==> config.mk <==
export PLATFORM = ihp-sg13g2
export DESIGN_NAME = lfsr_gen
export DESIGN_NICKNAME = d
export VERILOG_FILES = /design/src/rtl/lfsr_gen.sv
export SDC_FILE = /design/constraint.sdc
export NUM_CORES = 1
export LEC_CHECK = 0
export BUFFER_PORTS_ARGS = -buffer_cell sg13g2_buf_2
export CORE_ASPECT_RATIO = 0.7
export CORE_MARGIN = 35
export CORE_UTILIZATION = 25
export CTS_BUF_LIST = sg13g2_buf_8
export CTS_CLUSTER_DIAMETER = 150
export DETAILED_ROUTE_END_ITERATION = 6
export GPL_TIMING_DRIVEN = 0
export SETUP_SLACK_MARGIN = 0.1
export SLEW_MARGIN = 20
export SYNTH_ARGS = -nofsm -noshare
export SYNTH_HDL_FRONTEND = slang
export SYNTH_SLANG_ARGS = --single-unit
==> constraint.sdc <==
create_clock -name clock -period 1.9 [get_ports clock]
set_input_delay 0.38 -clock clock [delete_from_list [all_inputs] [get_ports clock]]
set_output_delay 0.38 -clock clock [all_outputs]
set_load 0.005 [all_outputs]
==> src/rtl/lfsr_gen.sv <==
// lfsr_gen: parametrised Fibonacci/Galois LFSR with programmable taps/seed,
// valid/ready output, zero-state recovery and sequence-period measurement.
module lfsr_gen #(
    parameter int              WIDTH        = 8,
    parameter logic [WIDTH-1:0] DEFAULT_TAPS = WIDTH'(8'hB8),
    parameter logic [WIDTH-1:0] DEFAULT_SEED = WIDTH'(8'h01)
) (
    input  logic             clock,
    input  logic             resetN,
    input  logic [WIDTH-1:0] seedIn,
    input  logic             seedLoad,
    input  logic [WIDTH-1:0] tapIn,
    input  logic             tapEn,
    input  logic             mode,
    input  logic             outReady,
    output logic [WIDTH-1:0] out,
    output logic             outValid,
    output logic             bitOut,
    output logic             lockup,
    output logic [WIDTH-1:0] period,
    output logic             periodValid
);
    typedef enum logic {IDLE, RUN} state_t;
    state_t           r_fsm;
    logic [WIDTH-1:0] r_state, r_taps, r_ref, r_cnt, r_period;
    logic             r_valid, r_lockup, r_pvalid;
    logic             w_step, w_fb, w_msb, w_cap;
    logic [WIDTH-1:0] w_fib, w_gal, w_calc, w_next, w_seed;

    assign w_step = (r_fsm == RUN) & r_valid & outReady & !seedLoad;
    assign w_fb   = ^(r_state & r_taps);
    assign w_fib  = {r_state[WIDTH-2:0], w_fb};
    assign w_msb  = r_state[WIDTH-1];
    assign w_gal  = {r_state[WIDTH-2:0], w_msb} ^ ({WIDTH{w_msb}} & {r_taps[WIDTH-1:1], 1'b0});
    assign w_calc = mode ? w_gal : w_fib;
    assign w_next = (w_calc == '0) ? DEFAULT_SEED : w_calc;
    assign w_seed = (seedIn == '0) ? DEFAULT_SEED : seedIn;
    // A saturated counter can no longer yield a trustworthy period, so never capture then.
    assign w_cap  = (w_next == r_ref) & !r_pvalid & !(&r_cnt);

    always_ff @(posedge clock or negedge resetN) begin
        if (!resetN) begin
            r_fsm    <= IDLE;
            r_state  <= '0;
            r_valid  <= 1'b0;
            r_taps   <= DEFAULT_TAPS;
            r_ref    <= '0;
            r_cnt    <= '0;
            r_period <= '0;
            r_pvalid <= 1'b0;
            r_lockup <= 1'b0;
        end else begin
            r_lockup <= 1'b0;
            if (tapEn) r_taps <= tapIn;
            if (seedLoad) begin
                r_fsm    <= RUN;
                r_valid  <= 1'b1;
                r_state  <= w_seed;
                r_ref    <= w_seed;
                r_lockup <= (seedIn == '0);
                r_cnt    <= '0;
                r_pvalid <= 1'b0;
            end else if (w_step) begin
                r_state  <= w_next;
                r_lockup <= (w_calc == '0);
                r_cnt    <= (&r_cnt) ? r_cnt : r_cnt + 1'b1;
                if (w_cap) begin
                    r_period <= r_cnt + 1'b1;
                    r_pvalid <= 1'b1;
                end
            end
        end
    end

    assign out         = r_state;
    assign outValid    = r_valid;
    assign bitOut      = r_state[WIDTH-1];
    assign lockup      = r_lockup;
    assign period      = r_period;
    assign periodValid = r_pvalid;
endmodule
==> run_results.csv, run 1 <==
group,metric,value,unit
status,outcome,"finished, final reports clean",
cts,clk_latency,0.18,ns
detailed_routing,drcViolationCount,0,
yosys,synth_top_cell_by_area,"dfrbpq_1",
cts,path_clk_slew,0.03,ns
detailed_routing,wl_metal2,6.08,mm
detailed_routing,route.metal4.wl,462,um
detailed_routing,wl,10.8,mm
sta,finClkSkew,0.00307,ns
critical_path,crit_arrival,1.85,ns
yosys,synth_fp_nets,287,
sta,fin_tns_setup,0,ns
sta,fin_crit,1.80,ns
cts,htreeDepth,3,
yosys,synth_area,4560,um^2
cts,clock_path_buffers,2,
die,dieHeight,183,um
detailed_routing,drt_iter0_drc,106,
detailed_routing,avgRoutedWirePerCell,29.6,um
detailed_routing,postRouteAntennaNets,0,
sta,drv_fanout,0,
cells_and_area,final_cells,364,
place,hpwl,8.11,mm
sta,slew_headroom,85.8,%
die,initial_core_util,25.8,%
detailed_routing,dr.pass1.iters,4,
critical_path,cp_slowest_cell,"nand4_1",
global_route,grt_pass1_vias,2179,
critical_path,path_buf_inv,4,
cells_and_area,area_delta_synth_final,24.1,%
sta,fmax,556,MHz
cells_and_area,fillers,1155,
yosys,ys_types,30,
die,rows,29,
die,tap_cells,0,
critical_path,critPathLaunchType,"input pin",
global_route,antenna_found_initial,0,
sta,grt_setup_unrepaired,"yes",
critical_path,cp_common_cell,"buf_16",
yosys,postSynthCellCount,265,
power_and_ir_drop,p_leak,0.786,uW
die,coreArea,17700,um^2
yosys,synth.avg_cell_area,17.2,um^2
yosys,yosysTopAreaCellShare,46.2,%
cells_and_area,n_antenna_cell,0,
critical_path,critPathKind,"in2reg",
die,fp.dieW,231,um
critical_path,cp_cell_sequence,"buf_16, buf_16, buf_16, nand3_1, mux2_1, nor4_2, nand4_1, nor3_2, mux2_2, buf_8, mux2_1",
cts,numClockSinks,43,
place,dp_cells,323,
critical_path,crit_fanout,7,
yosys,synthTopCellsByCount,"dfrbpq_1, nor2_1, nand2_1",
die,io_pins,42,
global_route,grtUsageTotal,3.30,%
place,gp_congestion,0.477,
critical_path,worstReg2RegStart,"out[7]$_DFFE_PN0P_",
sta,drv_slew,0,
die,die_area,42400,um^2
critical_path,slowest_delay,0.27,ns
power_and_ir_drop,powerDensity,411,nW/um^2
critical_path,startpoint,"mode",
cts,cts_tree,"done",
yosys,yosysWarnings,1,
sta,fin_ws,0.101,ns
place,place_ws,-0.161,ns
sta,setup_violations,0,
detailed_routing,num_vias,2176,
global_route,grt_max_degree,9,
detailed_routing,dr_wl_metal3,4.22,mm
sta,tightest_slew,0.356,ns
job,max-cap-violations,0,
cells_and_area,fin_nets,383,
cts,root_buffer,"buf_8",
worst_hold_path,min_from,"r_ref[2]$_DFFE_PN0P_",
place,io_buffers,40,
power_and_ir_drop,vdd_drop_max,5.13,mV
critical_path,worst_setup_path_end_kind,"register",
sta,final_hold_viol_count,0,
critical_path,cp_top_family,"simple AND/OR/NAND/NOR gates",
cells_and_area,drive_gt1_share,20.3,%
yosys,yosysSeqAreaShare,46.2,%
yosys,synthMostInstantiatedCell,"dfrbpq_1",
power_and_ir_drop,power.total,2330,uW
cts,holdBufCountCts,0,
yosys,ys_seq_elements,43,
detailed_routing,via_per_inst,5.98,
cts,cts_buffers,9,
global_route,grt_pass1_wl,15.5,mm
worst_hold_path,hold_class,"reg2reg",
critical_path,crit_required,1.96,ns
yosys,synth_ff_type,"dfrbpq_1",
global_route,overflow,0,
sta,period_share,94.7,%
yosys,synthTopCellsByArea,"dfrbpq_1, xnor2_1, xor2_1, mux2_1, nor2_1",
## path summary, 6_finish.rpt
path / to / slack, ns / cells past startpoint
max: period[4]$_DFFE_PN0P_ / 0.10 / 11
min: r_ref[2]$_DFFE_PN0P_ / 0.31 / 2
max reg2reg: period[4]$_DFFE_PN0P_ / 0.13 / 10
min reg2reg: r_ref[2]$_DFFE_PN0P_ / 0.31 / 2
max in group asynchronous: out[1]$_DFFE_PN0P_ / 0.92 / 3
min in group asynchronous: r_cnt[2]$_DFFE_PN0P_ / 0.51 / 2
## layer usage
layer | vias up | part of all wire, % | track usage (%)
Metal1 | 1125 | - | -
Metal2 | 991 | 56 | 8.77
Metal3 | 60 | 39 | 4.87
Metal4 | 0 | 4.3 | 0
Metal5 | - | 0 | 0
## final cells by class
class	instances	area [um^2]	area share, %
clock buffer	9	212	3.75
buffer	15	269	4.74
inverter	15	81.6	1.44
timing repair buffer	85	816	14.4
multi-input combinational	192	2140	37.9
sequential	43	2110	37.3
clock inverter	5	27.2	0.481
## placed cells by master (no fill, tap or decap)
cell	netlist	layout
nor2b_1	4	4
nand3b_1	4	4
and3_1	2	2
nor2b_2	1	1
xnor2_1	19	19
nand3_1	7	7
nor4_1	4	4
nor4_2	1	1
buf_16	1	5
buf_4	0	1
and4_1	4	4
nor2_1	24	24
and2_2	0	1
buf_8	6	14
dfrbpq_1	43	41
a22oi_1	2	2
nand2b_1	5	5
a21oi_1	16	16
nand2_1	20	20
inv_1	15	20
or2_1	4	4
nand4_1	5	5
nor3_1	6	4
and2_1	4	3
o21ai_1	19	19
mux2_1	13	13
buf_2	1	44
xor2_1	19	19
dfrbpq_2	0	2
a221oi_1	4	4
nor3_2	0	2
buf_1	7	45
mux2_2	3	3
a21o_1	2	2
## cell families after synthesis
logic type / after synthesis / synth area share (%)
and+or+nand+nor: 95 / 18.8
AOI/OAI and AO/OA: 43 / 9.26
DFF: 43 / 46.2
xor gates and xnor gates: 38 / 12.1
buffers and inverters: 30 / 7.20
muxes: 16 / 6.48
## registers in the layout, indices dropped and copies added (netlist names)
register / cells
out: 8
period: 8
r_cnt: 8
r_taps: 8
lockup: 1
outValid: 1
periodValid: 1
r_ref: 8
## metrics by stage
step | utilization, % | hold slack, ns | instance area, um^2
after floorplan | - | 0.277 | 4560
after global placement | 27.9 | 0.290 | 4930
after detailed placement | 28.6 | 0.294 | 5060
after CTS | 30.6 | 0.304 | 5410
after global routing | 32.0 | 0.312 | 5660
final | 32.0 | 0.306 | 5660
## where the power goes
group	internal, uW	total (uW)	switching [uW]
Combinational	211	393	182
Sequential	1290	1330	41.3
Clock	356	606	249
## tightest hold or removal path, cell delays in order (launching register included)
cell and delay [ns]:
dfrbpq_1 0.18, inv_1 0.04, o21ai_1 0.05
## what timing repair did
action | CTS | global route
gates resized for setup | 3 | 18
pin swaps | 4 | 4
endpoints found under the setup margin | 8 | 9
gates cloned | 0 | 0
setup buffers | 15 | 12
Power figures use the tool's default switching activity.
==> inputs of run 2 (changes only) <==
--- a/config.mk
+++ b/config.mk
@@ -6,6 +6,8 @@
 export NUM_CORES = 1
 export LEC_CHECK = 0
 export BUFFER_PORTS_ARGS = -buffer_cell sg13g2_buf_2
+export CELL_PAD_IN_SITES_DETAIL_PLACEMENT = 0
+export CELL_PAD_IN_SITES_GLOBAL_PLACEMENT = 1
 export CORE_ASPECT_RATIO = 0.7
 export CORE_MARGIN = 35
 export CORE_UTILIZATION = 25
@@ -13,6 +15,7 @@
 export CTS_CLUSTER_DIAMETER = 150
 export DETAILED_ROUTE_END_ITERATION = 6
 export GPL_TIMING_DRIVEN = 0
+export PLACE_DENSITY_LB_ADDON = 0.1
 export SETUP_SLACK_MARGIN = 0.1
 export SLEW_MARGIN = 20
 export SYNTH_ARGS = -nofsm -noshare
==> constraint.sdc (replaced) <==
create_clock -name clock -period 1.95 [get_ports clock]
set_input_delay 0.39 -clock clock [delete_from_list [all_inputs] [get_ports clock]]
set_output_delay 0.39 -clock clock [all_outputs]
set_load 0.005 [all_outputs]
==> run 2 against run 1 <==
  * Sequential power is essentially flat
  * First-iteration DRC count down 49%
  * Combinational power down 8.9%
  * Cell count decreased by 4.4%
  * Via count shrank 6.3%
  * Clock power down 1%
  * Power down 3.2%
  * Wire length is 5.8% higher
  * Critical endpoint is now period[2]$_DFFE_PN0P_
  * Largest power group unchanged
==> run_results.csv, run 2 (same netlist as run 1, synthesis figures left out) <==
group,metric,value,unit
status,outcome,"finished, final reports clean",
place,gp_congestion,0.482,
sta,drv_fanout,0,
global_route,grt_pass1_wl,16.7,mm
sta,grt_setup_unrepaired,"no",
die,die_area,42400,um^2
cells_and_area,fillers,1200,
global_route,busiest_layer,"Metal2",
cts,cts_tree,"done",
global_route,overflow,0,
detailed_routing,via_per_inst,5.86,
detailed_routing,wl,11.4,mm
cts,numClockSinks,43,
power_and_ir_drop,p_leak,0.792,uW
cells_and_area,final_cells,348,
sta,fin_crit,1.81,ns
critical_path,crit_fanout,8,
sta,fmax,554,MHz
sta,holdWs,0.301,ns
sta,slew_headroom,86.0,%
die,io_pins,42,
detailed_routing,postRouteAntennaNets,0,
detailed_routing,dr.pass1.iters,3,
power_and_ir_drop,vdd_drop_max,3.40,mV
worst_hold_path,hold_class,"reg2reg",
detailed_routing,num_vias,2039,
place,io_buffers,40,
global_route,grt_max_degree,9,
sta,setup_violations,0,
cells_and_area,layout_commonest_cell,"buf_2",
die,rows,29,
critical_path,worst_setup_path_end_kind,"register",
cells_and_area,n_antenna_cell,0,
global_route,antenna_found_initial,0,
sta,finClkSkew,0.00253,ns
global_route,use_metal4,0,%
cts,holdBufCountCts,0,
sta,drv_slew,0,
detailed_routing,drt_iter0_drc,54,
place,hpwl,9.21,mm
global_route,grt_use_metal2,7.63,%
die,tap_cells,0,
global_route,metal3_usage,6.83,%
cells_and_area,final_cell_mix,"buf_2, dfrbpq_1, buf_1",
cells_and_area,area_delta_synth_final,18.6,%
detailed_routing,avgRoutedWirePerCell,32.7,um
die,fp.dieW,231,um
cells_and_area,drive_gt1_share,20.7,%
die,coreArea,17700,um^2
place,dp_cells,324,
sta,final_hold_viol_count,0,
critical_path,critPathLaunchType,"input pin",
die,dieHeight,183,um
global_route,grt_pass1_vias,2296,
cts,cts_buffers,9,
sta,period_share,92.6,%
global_route,grtUsageTotal,3.60,%
cts,root_buffer,"buf_8",
cells_and_area,fin_nets,367,
cts,clk_latency,0.17,ns
die,initial_core_util,25.8,%
job,max-cap-violations,0,
critical_path,crit_arrival,1.86,ns
cts,path_clk_slew,0.03,ns
sta,tightest_slew,0.352,ns
critical_path,crit_required,2.01,ns
cts,htreeDepth,3,
detailed_routing,drcViolationCount,0,
cts,clock_path_buffers,2,
power_and_ir_drop,powerDensity,416,nW/um^2
critical_path,critPathKind,"in2reg",
## run 2: worst paths after layout
path / from / end / slack [ns] / cells past startpoint
max: mode / period[2]$_DFFE_PN0P_ / 0.14 / 11
min: r_ref[4]$_DFFE_PN0P_ / r_ref[4]$_DFFE_PN0P_ / 0.30 / 2
max reg2reg: out[7]$_DFFE_PN0P_ / period[2]$_DFFE_PN0P_ / 0.17 / 10
min reg2reg: r_ref[4]$_DFFE_PN0P_ / r_ref[4]$_DFFE_PN0P_ / 0.30 / 2
max in group asynchronous: resetN / lockup$_DFF_PN0_ / 1.06 / 3
min in group asynchronous: resetN / r_taps[3]$_DFFE_PN1P_ / 0.53 / 2
## run 2: cell type report
type	count	area (um^2)	area share, %
Multi-Input combinational cell	192	2130	39.4
Sequential cell	43	2110	39.0
Timing Repair Buffer	69	602	11.1
Buffer	15	247	4.56
Clock buffer	9	212	3.92
Inverter	15	81.6	1.51
Clock inverter	5	27.2	0.503
## run 2: per-stage QoR
| step | power (uW) | setup TNS, ns | area, um^2 | worst slack (ns) | util, % |
|---|---|---|---|---|---|
| CTS | 2260 | 0 | 5330 | 0.125 | 30.2 |
| detailed placement | 1650 | -1.27 | 5060 | -0.170 | 28.6 |
| finish | 2250 | 0 | 5410 | 0.145 | 30.6 |
| global route | 2340 | 0 | 5410 | 0.0907 | 30.6 |
| floorplan | 1520 | 0 | 4560 | 0.397 | - |
| global placement | 1640 | -0.488 | 4930 | -0.0718 | 27.9 |
## run 2: critical path, stage by stage
cell	delay (ns)
buf_2	0.08
buf_8	0.08
buf_8	0.08
nand3_1	0.11
mux2_1	0.16
nor4_2	0.20
nand4_1	0.23
nor3_1	0.15
mux2_2	0.14
buf_8	0.09
mux2_1	0.16
## run 2: layer usage
metal	wire length, um	vias to the layer above
Metal5	0	-
Metal2	5530	945
Metal4	5	0
Metal1	-	1092
Metal3	5850	2
## run 2: timing repair
item	4_1_cts	5_1_grt
setup endpoints to repair	8	8
pin swaps	4	8
setup buffers	3	7
gates resized for setup	3	6
## run 2: report_power, final
group	internal (uW)	switching, uW
sequential	1250	43.1
clock	347	250
combinational	186	173
==> inputs of run 3 (changes only) <==
--- a/config.mk
+++ b/config.mk
@@ -5,6 +5,7 @@
 export SDC_FILE = /design/constraint.sdc
 export NUM_CORES = 1
 export LEC_CHECK = 0
+export ABC_AREA = 1
 export BUFFER_PORTS_ARGS = -buffer_cell sg13g2_buf_2
 export CELL_PAD_IN_SITES_DETAIL_PLACEMENT = 0
 export CELL_PAD_IN_SITES_GLOBAL_PLACEMENT = 1
==> run 3 against run 2 <==
  * Synthesized cell count grew 13%
  * Largest power group unchanged
  * Sequential share of layout area rose by 2.6 points
  * Final area is 6.3% lower
  * Wire length is 1.3% lower
  * Clock-buffer cell count did not move
  * Critical endpoint is now period[0]$_DFFE_PN0P_
  * First-iteration DRC count shrank 9.3%
  * Critical path type unchanged
==> run_results.csv, run 3 <==
group,metric,value,unit
cts,cts_buffers,9,
place,place_ws,-0.191,ns
yosys,synth_top_cell_by_area,"dfrbpq_1",
sta,drv_fanout,0,
place,place_area,4800,um^2
cts,htreeDepth,3,
global_route,grt_pass1_vias,2291,
detailed_routing,dr.pass1.iters,4,
worst_hold_path,hold_depth,2,
die,initial_core_util,26.0,%
detailed_routing,drcViolationCount,0,
detailed_routing,drt_iter0_drc,49,
worst_hold_path,hold_class,"reg2reg",
cells_and_area,area_delta_synth_final,17.3,%
sta,fin_ws,0.231,ns
cells_and_area,fin_nets,389,
critical_path,crit_arrival,1.78,ns
critical_path,worstReg2RegEnd,"period[0]$_DFFE_PN0P_",
sta,drv_slew,0,
yosys,synth.avg_cell_area,14.5,um^2
power_and_ir_drop,p_leak,0.738,uW
die,die_area,40900,um^2
die,rows,28,
die,fp.dieW,227,um
critical_path,rr_worst_depth,16,
cts,path_clk_slew,0.03,ns
sta,period_share,88.1,%
sta,slew_headroom,89.7,%
status,outcome,"finished, final reports clean",
cells_and_area,drive_gt1_share,19.2,%
detailed_routing,num_vias,2070,
yosys,synthMostInstantiatedCell,"nand2_1",
detailed_routing,wl,11.2,mm
die,tap_cells,0,
power_and_ir_drop,vdd_drop_max,4.38,mV
sta,fin_crit,1.72,ns
cts,numClockSinks,43,
yosys,synth_area,4320,um^2
power_and_ir_drop,powerDensity,452,nW/um^2
sta,grt_setup_unrepaired,"no",
cells_and_area,design_area,5070,um^2
power_and_ir_drop,p_switching,514,uW
place,gp_congestion,0.488,
place,io_buffers,41,
sta,holdWs,0.285,ns
critical_path,critPathLaunchType,"input pin",
cells_and_area,final_cell_mix,"nand2_1, buf_2, dfrbpq_1",
sta,setup_violations,0,
die,coreArea,16600,um^2
global_route,antenna_found_initial,0,
detailed_routing,wl_metal2,5.30,mm
worst_hold_path,worstHoldEndpoint,"period[7]$_DFFE_PN0P_",
sta,tightest_slew,0.259,ns
die,io_pins,42,
job,max-cap-violations,0,
yosys,synthTopCellsByArea,"dfrbpq_1, nand2_1, xnor2_1, nor2_1, nand3_1",
cells_and_area,layout_commonest_cell,"nand2_1",
worst_hold_path,min_from,"period[7]$_DFFE_PN0P_",
power_and_ir_drop,swShare,22.4,%
power_and_ir_drop,p_clk_share,26.3,%
power_and_ir_drop,pwr-share-comb,15.4,%
sta,fmax,582,MHz
global_route,overflow,0,
cts,cts_tree,"done",
yosys,synth_fp_nets,321,
detailed_routing,via_per_inst,5.59,
global_route,grt_max_degree,9,
critical_path,worstReg2RegStart,"out[7]$_DFFE_PN0P_",
power_and_ir_drop,intPower,1780,uW
sta,final_hold_viol_count,0,
yosys,postSynthCellCount,299,
detailed_routing,route.metal4.wl,30,um
global_route,grt_pass1_wl,16.6,mm
detailed_routing,dr_wl_metal3,5.92,mm
detailed_routing,top_layer,"Metal4",
critical_path,critPathKind,"in2reg",
sta,finClkSkew,0.00235,ns
cts,clock_path_buffers,2,
yosys,ys_seq_elements,43,
detailed_routing,avgRoutedWirePerCell,30.4,um
global_route,grtUsageTotal,3.74,%
place,hpwl,9.18,mm
power_and_ir_drop,p_seq_share,58.4,%
cts,root_buffer,"buf_8",
critical_path,crit_fanout,8,
cts,clk_latency,0.18,ns
die,dieHeight,180,um
critical_path,crit_required,2.01,ns
critical_path,rrSetupSlack,0.28,ns
yosys,yosysTopAreaCellShare,48.7,%
detailed_routing,postRouteAntennaNets,0,
yosys,synthTopCellsByCount,"nand2_1, dfrbpq_1, inv_1, nor2_1, xnor2_1",
yosys,yosysSeqAreaShare,48.7,%
yosys,ys_types,23,
cells_and_area,n_antenna_cell,0,
yosys,yosysWarnings,1,
critical_path,worst_setup_path_end_kind,"register",
yosys,synth_ff_type,"dfrbpq_1",
-- run 3: worst max-delay path by stage --
| stage | cells after the start | slack [ns] | startpoint | end |
|---|---|---|---|---|
| CTS | 14 | 0.12 | out[7]$_DFFE_PN0P_ | period[7]$_DFFE_PN0P_ |
| global placement | 14 | 0.03 | mode | period[2]$_DFFE_PN0P_ |
| floorplan | 12 | 0.51 | mode | period[0]$_DFFE_PN0P_ |
| global route | 16 | 0.1 | mode | period[7]$_DFFE_PN0P_ |
| finish | 17 | 0.23 | mode | period[0]$_DFFE_PN0P_ |
| detailed placement | 15 | -0.19 | mode | period[7]$_DFFE_PN0P_ |
-- run 3: kinds of logic after synthesis --
group | after synthesis | share of synthesized area, %
buf+inv | 40 | 5.50
xor+xnor | 25 | 8.40
compound gates | 32 | 6.93
flops | 43 | 48.7
simple gates | 155 | 28.8
mux | 4 | 1.68
-- run 3: layout make-up --
class / count / area, um^2
repair buffers: 57 / 499
inverters: 35 / 194
fillers: 1146 / 11500
multi-input cells: 216 / 1980
clock buffers: 9 / 212
clock inverters: 5 / 27.2
plain buffers: 5 / 43.5
flip-flops and latches: 43 / 2110
-- run 3: metrics by stage --
stage	setup TNS, ns	util [%]	total power (uW)	std cells
finish	0	30.5	2290	370
global route	0	30.5	2400	370
CTS	0	30.3	2320	368
detailed placement	-1.31	28.9	1700	354
global placement	0	28.3	1690	340
floorplan	0	-	1540	299
-- run 3: power groups by stage --
stage / Clock, uW / Combinational (uW) / Sequential, uW
3_3_place_gp: 0 / 340 / 1350
3_5_place_dp: 0 / 350 / 1350
2_1_floorplan: 0 / 210 / 1330
5_1_grt: 655 / 400 / 1340
6_report: 601 / 352 / 1340
4_1_cts: 625 / 354 / 1340
-- run 3: per-layer routing --
metal,vias to the layer above,global-route usage [%]
Metal1,1123,-
Metal2,935,7.71
Metal3,12,7.24
Metal4,0,0
Metal5,-,0
-- run 3: critical path, stage by stage --
cell and delay, ns:
buf_2 0.06, nand2_2 0.06, buf_2 0.14, inv_2 0.08
nand2_1 0.07, xnor2_1 0.15, inv_2 0.07, nand2_1 0.06
nor2_2 0.09, nand2_2 0.08, nand3_1 0.07, buf_1 0.12
nand2_1 0.06, nand3_1 0.04, buf_4 0.13, nand2_1 0.07
nand2_1 0.03
-- run 3: repair_timing --
action | CTS | global route
pin swaps | 0 | 3
hold buffers | 0 | 0
setup endpoints to repair | 8 | 9
gates resized for setup | 2 | 5
setup buffers | 0 | 2
